<file path="src/rtl/cube_pkg.sv">
// rtl/cube_pkg.sv - shared state type, default sizes and one-hot decode for the layer scheduler
package cube_pkg;

    localparam int DEF_NUM_LAYERS = 8;
    localparam int DEF_LAYER_W    = 3;
    localparam int MAX_LAYERS     = 64;

    typedef enum logic [2:0] {
        FETCH,
        WAIT_DATA,
        PRESENT,
        BLANK,
        ADVANCE
    } sched_state_t;

    function automatic logic [MAX_LAYERS-1:0] one_hot(input logic [5:0] idx);
        one_hot = {{(MAX_LAYERS-1){1'b0}}, 1'b1} << idx;
    endfunction

endpackage

</file>
<file path="src/rtl/layer_scheduler_if.sv">
// rtl/layer_scheduler_if.sv - frame-RAM read port and LED-controller data/latch signals
interface layer_scheduler_if
    import cube_pkg::*;
#(
    parameter int LAYER_W = DEF_LAYER_W
);
    logic               mem_rd;
    logic [LAYER_W:0]   mem_addr;
    logic [7:0]         mem_rdata;
    logic [7:0]         led_vals;
    logic               latch_enable;

    modport master (
        output mem_rd, mem_addr, led_vals,
        input  mem_rdata, latch_enable
    );

    modport slave (
        input  mem_rd, mem_addr, led_vals,
        output mem_rdata, latch_enable
    );
endinterface

</file>
<file path="src/rtl/blank_timer.sv">
// rtl/blank_timer.sv - loadable down-counter that times the blanking interval
module blank_timer #(
    parameter int BLANK_W = 5
) (
    input  logic               clk,
    input  logic               reset_n,
    input  logic               load,
    input  logic [BLANK_W-1:0] load_val,
    input  logic               dec,
    output logic               done
);
    logic [BLANK_W-1:0] cnt_q, cnt_d;

    always_comb begin
        cnt_d = cnt_q;
        if (load) begin
            cnt_d = load_val;
        end else if (dec && (cnt_q != '0)) begin
            cnt_d = cnt_q - BLANK_W'(1);
        end
    end

    always_ff @(posedge clk or negedge reset_n) begin
        if (!reset_n) begin
            cnt_q <= '0;
        end else begin
            cnt_q <= cnt_d;
        end
    end

    assign done = (cnt_q == '0);
endmodule

</file>
<file path="src/rtl/layer_scheduler.sv">
// rtl/layer_scheduler.sv - fetches each layer from the frame RAM, presents it to the LED
// controller, and blanks the anode drivers around every layer change
module layer_scheduler
    import cube_pkg::*;
#(
    parameter int NUM_LAYERS   = DEF_NUM_LAYERS,
    parameter int LAYER_W      = DEF_LAYER_W,
    parameter int BLANK_CYCLES = 16,
    parameter int BLANK_W      = 5
) (
    input  logic                  clk,
    input  logic                  reset_n,
    layer_scheduler_if.master     bus,
    output logic [NUM_LAYERS-1:0] layer_sel,
    output logic                  blank,
    input  logic                  swap_req,
    output logic                  swap_ack,
    output logic                  buf_sel
);
    sched_state_t       state_q, state_d;
    logic [LAYER_W-1:0] fetch_layer_q, fetch_layer_d;
    logic [LAYER_W-1:0] shown_layer_q, shown_layer_d;
    logic [7:0]         led_vals_q, led_vals_d;
    logic               blank_q, blank_d;
    logic               mem_rd_q, mem_rd_d;
    logic [LAYER_W:0]   mem_addr_q, mem_addr_d;
    logic               buf_sel_q, buf_sel_d;
    logic               swap_ack_q, swap_ack_d;
    logic               latch_q, latch_d;
    logic               latch_edge, frame_end;
    logic               tmr_load, tmr_dec, tmr_done;

    assign latch_d    = bus.latch_enable;
    assign latch_edge = bus.latch_enable & ~latch_q;
    assign frame_end  = (fetch_layer_q == LAYER_W'(NUM_LAYERS - 1));

    blank_timer #(.BLANK_W(BLANK_W)) u_blank_timer (
        .clk      (clk),
        .reset_n  (reset_n),
        .load     (tmr_load),
        .load_val (BLANK_W'(BLANK_CYCLES - 1)),
        .dec      (tmr_dec),
        .done     (tmr_done)
    );

    always_ff @(posedge clk or negedge reset_n) begin
        if (!reset_n) begin
            state_q <= FETCH;
        end else begin
            state_q <= state_d;
        end
    end

    always_comb begin
        state_d = state_q;
        unique case (state_q)
            FETCH:     state_d = WAIT_DATA;
            WAIT_DATA: state_d = PRESENT;
            PRESENT:   if (latch_edge) state_d = BLANK;
            BLANK:     if (tmr_done) state_d = ADVANCE;
            ADVANCE:   state_d = FETCH;
            default:   state_d = FETCH;
        endcase
    end

    always_comb begin
        fetch_layer_d = fetch_layer_q;
        shown_layer_d = shown_layer_q;
        led_vals_d    = led_vals_q;
        blank_d       = blank_q;
        mem_addr_d    = mem_addr_q;
        buf_sel_d     = buf_sel_q;
        mem_rd_d      = 1'b0;
        swap_ack_d    = 1'b0;
        tmr_load      = 1'b0;
        tmr_dec       = 1'b0;
        unique case (state_q)
            FETCH: begin
                mem_rd_d   = 1'b1;
                mem_addr_d = {buf_sel_q, fetch_layer_q};
            end
            WAIT_DATA: led_vals_d = bus.mem_rdata;
            PRESENT: begin
                if (latch_edge) begin
                    blank_d  = 1'b1;
                    tmr_load = 1'b1;
                end
            end
            BLANK: begin
                if (tmr_done) begin
                    shown_layer_d = fetch_layer_q;
                    blank_d       = 1'b0;
                end else begin
                    tmr_dec = 1'b1;
                end
            end
            ADVANCE: begin
                // Power-of-two layer count lets the increment wrap on its own.
                fetch_layer_d = fetch_layer_q + LAYER_W'(1);
                if (frame_end && swap_req) begin
                    buf_sel_d  = ~buf_sel_q;
                    swap_ack_d = 1'b1;
                end
            end
            default: ;
        endcase
    end

    always_ff @(posedge clk or negedge reset_n) begin
        if (!reset_n) begin
            fetch_layer_q <= '0;
            shown_layer_q <= '0;
            led_vals_q    <= '0;
            blank_q       <= 1'b1;
            mem_rd_q      <= 1'b0;
            mem_addr_q    <= '0;
            buf_sel_q     <= 1'b0;
            swap_ack_q    <= 1'b0;
            latch_q       <= 1'b0;
        end else begin
            fetch_layer_q <= fetch_layer_d;
            shown_layer_q <= shown_layer_d;
            led_vals_q    <= led_vals_d;
            blank_q       <= blank_d;
            mem_rd_q      <= mem_rd_d;
            mem_addr_q    <= mem_addr_d;
            buf_sel_q     <= buf_sel_d;
            swap_ack_q    <= swap_ack_d;
            latch_q       <= latch_d;
        end
    end

    // Anodes derive from blank so they can never be lit while blanked, even mid-reset.
    assign layer_sel    = blank_q ? '0 : NUM_LAYERS'(one_hot(6'(shown_layer_q)));
    assign blank        = blank_q;
    assign swap_ack     = swap_ack_q;
    assign buf_sel      = buf_sel_q;
    assign bus.mem_rd   = mem_rd_q;
    assign bus.mem_addr = mem_addr_q;
    assign bus.led_vals = led_vals_q;
endmodule

</file>
<file path="src/flat_wrapper.sv">
// flat-port wrapper written by rule: the top's interface ports become plain ports
module layer_scheduler_flat import cube_pkg::*;
#(
    parameter int NUM_LAYERS   = DEF_NUM_LAYERS,
    parameter int LAYER_W      = DEF_LAYER_W,
    parameter int BLANK_CYCLES = 16,
    parameter int BLANK_W      = 5
)
  (clk, reset_n, layer_sel, blank, swap_req, swap_ack, buf_sel, bus_mem_rd, bus_mem_addr, bus_led_vals, bus_mem_rdata, bus_latch_enable);
  layer_scheduler_if #(.LAYER_W(LAYER_W)) bus_i ();
  input  logic clk;
  input  logic reset_n;
  output logic [NUM_LAYERS-1:0] layer_sel;
  output logic blank;
  input  logic swap_req;
  output logic swap_ack;
  output logic buf_sel;
  output wire logic [$bits(bus_i.mem_rd)-1:0] bus_mem_rd;
  output wire logic [$bits(bus_i.mem_addr)-1:0] bus_mem_addr;
  output wire logic [$bits(bus_i.led_vals)-1:0] bus_led_vals;
  input wire logic [$bits(bus_i.mem_rdata)-1:0] bus_mem_rdata;
  input wire logic [$bits(bus_i.latch_enable)-1:0] bus_latch_enable;
  assign bus_mem_rd = bus_i.mem_rd;
  assign bus_mem_addr = bus_i.mem_addr;
  assign bus_led_vals = bus_i.led_vals;
  assign bus_i.mem_rdata = bus_mem_rdata;
  assign bus_i.latch_enable = bus_latch_enable;
  layer_scheduler #(.NUM_LAYERS(NUM_LAYERS), .LAYER_W(LAYER_W), .BLANK_CYCLES(BLANK_CYCLES), .BLANK_W(BLANK_W)) u_core (.clk(clk), .reset_n(reset_n), .bus(bus_i), .layer_sel(layer_sel), .blank(blank), .swap_req(swap_req), .swap_ack(swap_ack), .buf_sel(buf_sel));
endmodule
</file>
<file path="config.mk">
export PLATFORM = asap7
export DESIGN_NAME = layer_scheduler_flat
export DESIGN_NICKNAME = d
export VERILOG_FILES = /design/src/rtl/cube_pkg.sv /design/src/rtl/layer_scheduler_if.sv /design/src/rtl/blank_timer.sv /design/src/rtl/layer_scheduler.sv /design/src/flat_wrapper.sv
export SDC_FILE = /design/constraint.sdc
export NUM_CORES = 1
export LEC_CHECK = 0
export ABC_AREA = 1
export BUFFER_PORTS_ARGS = -buffer_cell BUFx2_ASAP7_75t_R
export CAP_MARGIN = 20
export CORE_ASPECT_RATIO = 0.75
export CORE_UTILIZATION = 30
export CORNER = BC
export CTS_CLUSTER_DIAMETER = 20
export CTS_CLUSTER_SIZE = 16
export DETAILED_ROUTE_END_ITERATION = 12
export PLACE_DENSITY_LB_ADDON = 0.1
export SYNTH_ARGS = -nofsm -noshare
export SYNTH_HDL_FRONTEND = slang
export SYNTH_SLANG_ARGS = --single-unit
</file>
<file path="constraint.sdc">
# times in ps, capacitances in fF
create_clock -name clk -period 274 [get_ports clk]
set_input_delay 27.4 -clock clk [delete_from_list [all_inputs] [get_ports clk]]
set_output_delay 27.4 -clock clk [all_outputs]
set_load 1 [all_outputs]
</file>
==> results of run 1 <==
## state kept, by name, indices dropped and copies added (netlist names)
name / flops
u_core.latch_q: 1
u_core.buf_sel: 1
u_core.bus.mem_rd: 1
u_core.bus.led_vals: 8
u_core.bus.mem_addr: 4
u_core.fetch_layer_q: 3
u_core.shown_layer_q: 3
u_core.state_q: 3
u_core.swap_ack: 1
u_core.blank: 1
u_core.u_blank_timer.cnt_q: 5
## final cells by class
class | count | area, um2
Clock buffer | 8 | 0.7873
Fill cell | 405 | 47.24
Inverter | 33 | 1.502
Multi-Input combinational cell | 91 | 9.681
Sequential cell | 31 | 11.75
Tap cell | 56 | 1.633
Tie cell | 31 | 1.356
Timing Repair Buffer | 44 | 3.208
## layer usage
metal | vias to the layer above | share of wire, %
M4 | 31 | 5.6
M2 | 832 | 45
M1 | 611 | -
M6 | 0 | 0
M7 | - | 0
M3 | 60 | 43
M5 | 0 | 6.2
## cells in the mapped netlist
master	instances	area [um2]
DFFASRHQNx1	31	11.75
INVx1	29	1.268
NOR2x1	19	1.662
NAND2x1	17	1.487
AO21x1	15	1.312
AND4x1	8	0.8165
NOR2x2	5	0.7290
OAI21x1	5	0.5832
AOI21x1	4	0.4666
BUFx6f	4	0.5832
INVx2	4	0.2333
AND2x2	3	0.2624
NAND2x2	3	0.4374
NAND3x1	3	0.4811
XOR2x2	3	0.4811
NOR3x1	2	0.3208
AND3x1	1	0.08748
AO21x2	1	0.1021
BUFx2	1	0.07290
NOR3x2	1	0.2916
TIEHIx1	1	0.04374
XNOR2x2	1	0.1604
## final timing paths
path | slack, ps | cells past startpoint | endpoint | startpoint
max | 92 | 4 | u_core.state_q[1]$_DFFE_PN0P_ | u_core.state_q[0]$_DFFE_PN0P_
min | 1 | 1 | u_core.shown_layer_q[2]$_DFFE_PN0P_ | reset_n
max reg2reg | 92 | 4 | u_core.state_q[1]$_DFFE_PN0P_ | u_core.state_q[0]$_DFFE_PN0P_
min reg2reg | 44 | 1 | u_core.fetch_layer_q[1]$_DFFE_PN0P_ | u_core.fetch_layer_q[1]$_DFFE_PN0P_
max in group asynchronous | 216 | 1 | u_core.blank$_DFFE_PN1P_ | reset_n
min in group clk | 3 | 2 | u_core.bus.led_vals[7]$_DFFE_PN0P_ | bus_mem_rdata[7]
## power groups by stage
stage,registers (mW),clock network (mW),logic [mW]
CTS,0.255,0.122,0.268
detailed placement,0.259,0,0.266
floorplan,0.239,0,0.256
finish,0.254,0.119,0.265
global placement,0.260,0,0.263
global route,0.259,0.127,0.280
## stage by stage
stage / total power, mW / setup slack [ps] / utilization [%]
6_report: 0.6387 / 91.92 / 38.78
5_1_grt: 0.6660 / 86.69 / 38.78
4_1_cts: 0.6451 / 92.72 / 38.59
3_5_place_dp: 0.5244 / 94.56 / 36.90
3_3_place_gp: 0.5233 / 97.29 / 36.90
2_1_floorplan: 0.4953 / 115.7 / -
## cells by family after synthesis
kind of cell,count (synthesis)
AO/OA/AOI/OAI,25
buffers and inverters,38
flip-flops,31
XOR/XNOR,4
AND/OR/NAND/NOR,62
other,1
==> metrics.yaml, run 1 <==
status:
  outcome: "finished clean"
detailed_routing:
  vias: 1534
  dr_wl_m4_um: 22
  drc_errors: 0
  drt_iter0_drc: 37
  ant_nets: 0
  wl_per_cell_um: 1.327
  wl_m2_um: 174
  viasPerCell: 5.218
  drt_wl_total_um: 390
  drtPass1Iterations: 2
  wl_m3_um: 169
global_route:
  grt_first_pass_wirelength_um: 647
  grt_use_m4_pct: 2.084
  grt-busiest-layer: "M2"
  overflow: 0
  m3_usage_pct: 7.431
  grt_usage_pct: 4.384
  use_m2_pct: 10.11
  grt_pass1_vias: 1466
  grt_max_degree: 32
floorplan:
  die_w_um: 12.25
  core_um2: 77.16
  die_area_um2: 118.6
  die_h_um: 9.686
  initial_utilization_pct: 30.63
  ios: 36
  placementRows: 28
power_and_ir_drop:
  vdd_drop_max_mv: 5.637
  p_sw_share_pct: 41.11
  comb_power_share_pct: 41.5
  p_sw_mw: 0.2626
  seqPwrFrac_pct: 39.8
  pwr-share-clk_pct: 18.7
  internal_power_mw: 0.3761
  powerDensity_mw_per_mm2: 21350
  leakagePower_nw: 13.37
logic_synthesis:
  syn_area_um2: 23.63
  avgSynthCellArea_um2: 0.1468
  ys_ff_latch: 31
  synth_warnings: 1
  synth_xor_area_share_pct: 2.714
  netlist_instances: 161
  yosysSeqAreaShare_pct: 49.72
  ys_types: 22
  synth-compound-area-share_pct: 10.43
  synthAdderAreaFrac_pct: 0
  synth_simple_gate_area_share_pct: 27.82
  synth_comb_area_leader: "simple AND/OR/NAND/NOR gates"
timing:
  timing.final.crit_period_ps: 182.1
  hold_violations: 0
  slew_headroom_pct: 64.38
  setup_viol_count_final: 0
  whs_ps: 1.363
  tns_ps: 0
  worst_pin_slew_ps: 114.0
  report.final.slew_viol_count: 0
  max_freq_mhz: 5492
  fin_crit_sh_pct: 66.45
  rsz0062_at_grt: "no"
  fin_worst_skew_ps: 2.488
cts:
  cts_setup_buffers: 0
  clk_pin_slew_ps: 21
  h-tree-depth: 2
  cts-root-buf: "BUFx2"
  cts_tree: "done"
  post_cts_resized: 0
  clock_latency_ps: 36
  cts_buffer_depth: 2
  numCtsBuffers: 5
  clock-sinks: 31
  cts_hold_buf: 7
cells_and_area:
  area_growth_pct: 26.59
  n_antenna_cell: 0
  layout-drive-gt1-share_pct: 30.67
  mostFrequentLayoutCell: "BUFx2"
  mostFrequentLayoutCells: "50 x BUFx2, 31 x DFFASRHQNx1, 31 x TIEHIx1"
  fin_nets: 249
  design_area_um2: 29.92
  final_cells: 294
worst_setup_path:
  critPathCaptureType: "flip-flop"
  critPathSlowestCell: "DFFASRHQNx1"
  cp.arrival_ps: 205
  path_buf_inv: 1
  cp_top_family: "simple AND/OR/NAND/NOR gates"
  required_ps: 297
  crit_chain: "INVx1 > AND3x1 > NOR2x1 > NAND2x1"
  cp_max_fo: 17
  max_stage_delay_ps: 64
  start_kind: "flip-flop"
  crit_type: "reg2reg"
placement:
  io_buffers: 35
  dp_hpwl_um: 293.9
  dpl.cell_count: 277
  gp_congestion: 0.5140
  place_area_um2: 28.47
worst_hold_path:
  min_path_type: "in2async"
flow_run:
  drv_cap: 0
(Power assumes the default switching activity.)
==> run 2, diff against run 1 <==
--- a/config.mk
+++ b/config.mk
@@ -5,7 +5,7 @@
 export SDC_FILE = /design/constraint.sdc
 export NUM_CORES = 1
 export LEC_CHECK = 0
-export ABC_AREA = 1
+export ABC_AREA = 0
 export BUFFER_PORTS_ARGS = -buffer_cell BUFx2_ASAP7_75t_R
 export CAP_MARGIN = 20
 export CORE_ASPECT_RATIO = 0.75
==> constraint.sdc (replaced) <==
# times in ps, capacitances in fF
create_clock -name clk -period 189 [get_ports clk]
set_input_delay 18.9 -clock clk [delete_from_list [all_inputs] [get_ports clk]]
set_output_delay 18.9 -clock clk [all_outputs]
set_load 1 [all_outputs]
==> metrics.yaml, run 2 <==
status:
  outcome: "finished clean"  # unchanged
detailed_routing:
  wl_m2_um: 169  # was 174 um
  wl_m3_um: 169  # unchanged
  ant_nets: 0  # unchanged
  drt_wl_total_um: 389  # was 390 um
  wl_per_cell_um: 1.394  # was 1.327 um
  drc_errors: 0  # unchanged
  drt_iter0_drc: 59  # was 37
  viasPerCell: 5.405  # was 5.218
  drtPass1Iterations: 2  # unchanged
  vias: 1508  # was 1534
  dr_wl_m4_um: 24  # was 22 um
cells_and_area:
  design_area_um2: 28.37  # was 29.92 um2
  fin_nets: 239  # was 249
  largest_register_ffs: 8  # unchanged
  n_antenna_cell: 0  # unchanged
  mostFrequentLayoutCell: "BUFx2"  # unchanged
  fillers: 361  # was 405
  mostFrequentLayoutCells: "51 x BUFx2, 31 x DFFASRHQNx1, 31 x TIEHIx1"  # was 50 x BUFx2, 31 x DFFASRHQNx1, 31 x TIEHIx1
  layout-drive-gt1-share_pct: 33.48  # was 30.67%
  area_growth_pct: 30.69  # was 26.59%
power_and_ir_drop:
  internal_power_mw: 0.6724  # was 0.3761 mW
  p_sw_share_pct: 35.19  # was 41.11%
  leakagePower_nw: 13.16  # was 13.37 nW
  p_sw_mw: 0.3651  # was 0.2626 mW
  vdd_drop_max_mv: 7.227  # was 5.637 mV
  pwr-share-clk_pct: 16.9  # was 18.7%
  powerDensity_mw_per_mm2: 36570  # was 21350 mW/mm2
  comb_power_share_pct: 39.9  # was 41.5%
  seqPwrFrac_pct: 43.2  # was 39.8%
global_route:
  overflow: 0  # unchanged
  grt_first_pass_wirelength_um: 649  # was 647 um
  grt_max_degree: 32  # unchanged
  grt_usage_pct: 4.581  # was 4.384%
  grt_pass1_vias: 1452  # was 1466
logic_synthesis:
  ys_top_cells_by_area: "DFFASRHQNx1 54%, INVx1 5.6%, AND3x1 4.4%"  # was DFFASRHQNx1 50%, NOR2x1 7.0%, NAND2x1 6.3%
  yosysTopAreaCell: "DFFASRHQNx1"  # unchanged
  avgSynthCellArea_um2: 0.1487  # was 0.1468 um2
  synth_ff_type: "DFFASRHQNx1"  # unchanged
  synth_warnings: 1  # unchanged
  synth_top_cell_area_share_pct: 54.13  # was 49.72%
  synth.most_common_cell: "DFFASRHQNx1"  # unchanged
  synthTopCellsByCount: "31 x DFFASRHQNx1, 28 x INVx1, 11 x AND3x1, 10 x NOR2x1"  # was 31 x DFFASRHQNx1, 29 x INVx1, 19 x NOR2x1, 17 x NAND2x1, 15 x AO21x1
  netlist_instances: 146  # was 161
  syn_area_um2: 21.71  # was 23.63 um2
  yosysSeqAreaShare_pct: 54.13  # was 49.72%
  synth-async-reset-ratio_pct: 100.0  # unchanged
  ys_types: 30  # was 22
  ys_ff_latch: 31  # unchanged
timing:
  slew_headroom_pct: 67.86  # was 64.38%
  setup_viol_count_final: 0  # unchanged
  rsz0062_at_grt: "no"  # unchanged
  report.final.slew_viol_count: 0  # unchanged
  fin_crit_sh_pct: 93.37
  tns_ps: 0  # unchanged
  hold_violations: 0  # unchanged
  worst_pin_slew_ps: 102.8  # was 114.0 ps
  max_freq_mhz: 5667
  timing.final.crit_period_ps: 176.5
  fin_worst_skew_ps: 3.132  # was 2.488 ps
  whs_ps: 4.712  # was 1.363 ps
floorplan:
  core_um2: 68.61  # was 77.16 um2
  die_area_um2: 110.7  # was 118.6 um2
  die_h_um: 9.367  # was 9.686 um
  ios: 36  # unchanged
  initial_utilization_pct: 31.64  # was 30.63%
  die_w_um: 11.82  # was 12.25 um
  placementRows: 26  # was 28
cts:
  cts_buffer_depth: 2  # unchanged
  cts-root-buf: "BUFx2"  # unchanged
  clock-sinks: 31  # unchanged
  h-tree-depth: 2  # unchanged
  numCtsBuffers: 5  # unchanged
  cts_tree: "done"  # unchanged
  clk_pin_slew_ps: 21  # about the same
  clock_latency_ps: 36  # about the same
  post_cts_resized: 0  # unchanged
worst_setup_path:
  crit_type: "reg2out"  # was reg2reg
  critPathSlowestCell: "DFFASRHQNx1"  # unchanged
  cp_max_fo: 4  # was 17
  required_ps: 170  # was 297 ps
  cp_top_family: "flip-flops"  # was simple AND/OR/NAND/NOR gates
  cp.arrival_ps: 158  # was 205 ps
  path_buf_inv: 2  # was 1
  crit_chain: "INVx1 > AND2x2 > AND3x1 > BUFx2"  # was INVx1 > AND3x1 > NOR2x1 > NAND2x1
  max_stage_delay_ps: 52  # was 64 ps
  start_kind: "flip-flop"  # unchanged
  critPathCaptureType: "primary output"  # was flip-flop
placement:
  io_buffers: 35  # unchanged
  gp_congestion: 0.5429  # was 0.5140
  place_area_um2: 26.71  # was 28.47 um2
  dp_hpwl_um: 294.5  # was 293.9 um
flow_run:
  drv_cap: 0  # unchanged
worst_hold_path:
  min_path_type: "in2reg"  # was in2async
run 2: worst register-to-register path, stage by stage (launching register included):
cell and delay (ps):
DFFASRHQNx1 65, INVx2 18, OR4x1 44, AND3x1 23, AOI21x1 9
run 2: cells by family after synthesis:
group,share of synthesized area (%)
AOI/OAI and AO/OA,12.02
DFF,54.13
and+or+nand+nor,21.36
xor gates and xnor gates,3.022
other,0.2015
buffers and inverters,9.268
run 2: layout make-up:
| type | instances | area, um2 | share of cell area (%) |
|---|---|---|---|
| Timing Repair Buffer | 51 | 3.791 | 13.36 |
| Inverter | 29 | 1.283 | 4.522 |
| Multi-Input combinational cell | 78 | 7.902 | 27.85 |
| Sequential cell | 31 | 11.75 | 41.42 |
| Tap cell | 52 | 1.516 | 5.344 |
| Clock buffer | 7 | 0.7727 | 2.724 |
| Tie cell | 31 | 1.356 | 4.779 |
run 2: path summary, 6_finish.rpt:
check | cells after the start | to | start | slack (ps)
worst max register to register | 4 | u_core.u_blank_timer.cnt_q[0]$_DFFE_PN0P_ | u_core.state_q[2]$_DFFE_PN0P_ | 16
worst max-delay path | 4 | layer_sel[5] | u_core.shown_layer_q[2]$_DFFE_PN0P_ | 13
min in group asynchronous | 2 | u_core.bus.mem_addr[0]$_DFFE_PN0P_ | reset_n | 8
max in group asynchronous | 2 | u_core.blank$_DFFE_PN1P_ | reset_n | 134
worst min register to register | 1 | u_core.bus.mem_addr[0]$_DFFE_PN0P_ | u_core.bus.mem_addr[0]$_DFFE_PN0P_ | 39
worst min-delay path | 4 | u_core.swap_ack$_DFF_PN0_ | swap_req | 5
run 2: metrics by stage:
stage,setup WS (ps),instances,power (mW),utilization [%]
2_1_floorplan,29.70,176,0.7492,-
3_3_place_gp,21.88,260,0.8554,38.93
3_5_place_dp,19.29,260,0.8601,38.93
4_1_cts,6.719,278,1.040,41.22
5_1_grt,3.538,279,1.077,41.35
6_report,12.52,279,1.037,41.35
run 2: power by group through the flow:
stage	registers [mW]	clock network (mW)	logic (mW)
floorplan	0.445	0	0.304
global placement	0.455	0	0.401
detailed placement	0.457	0	0.403
CTS	0.450	0.180	0.410
global route	0.455	0.186	0.437
finish	0.448	0.175	0.414
run 2: metal layers:
metal | vias up | track usage, % | share of wire [%]
M5 | 0 | 2.511 | 6.4
M1 | 595 | - | -
M3 | 60 | 7.959 | 43
M2 | 825 | 10.30 | 43
M4 | 28 | 1.954 | 6.2
M6 | 0 | 0 | 0
M7 | - | 0 | 0
run 2: timing repair:
item / 4_1_cts / 5_1_grt
hold buffers: 11 / 0
hold endpoints to repair: 33 / 0
setup buffers: 0 / 1
endpoints found under the setup margin: 0 / 3
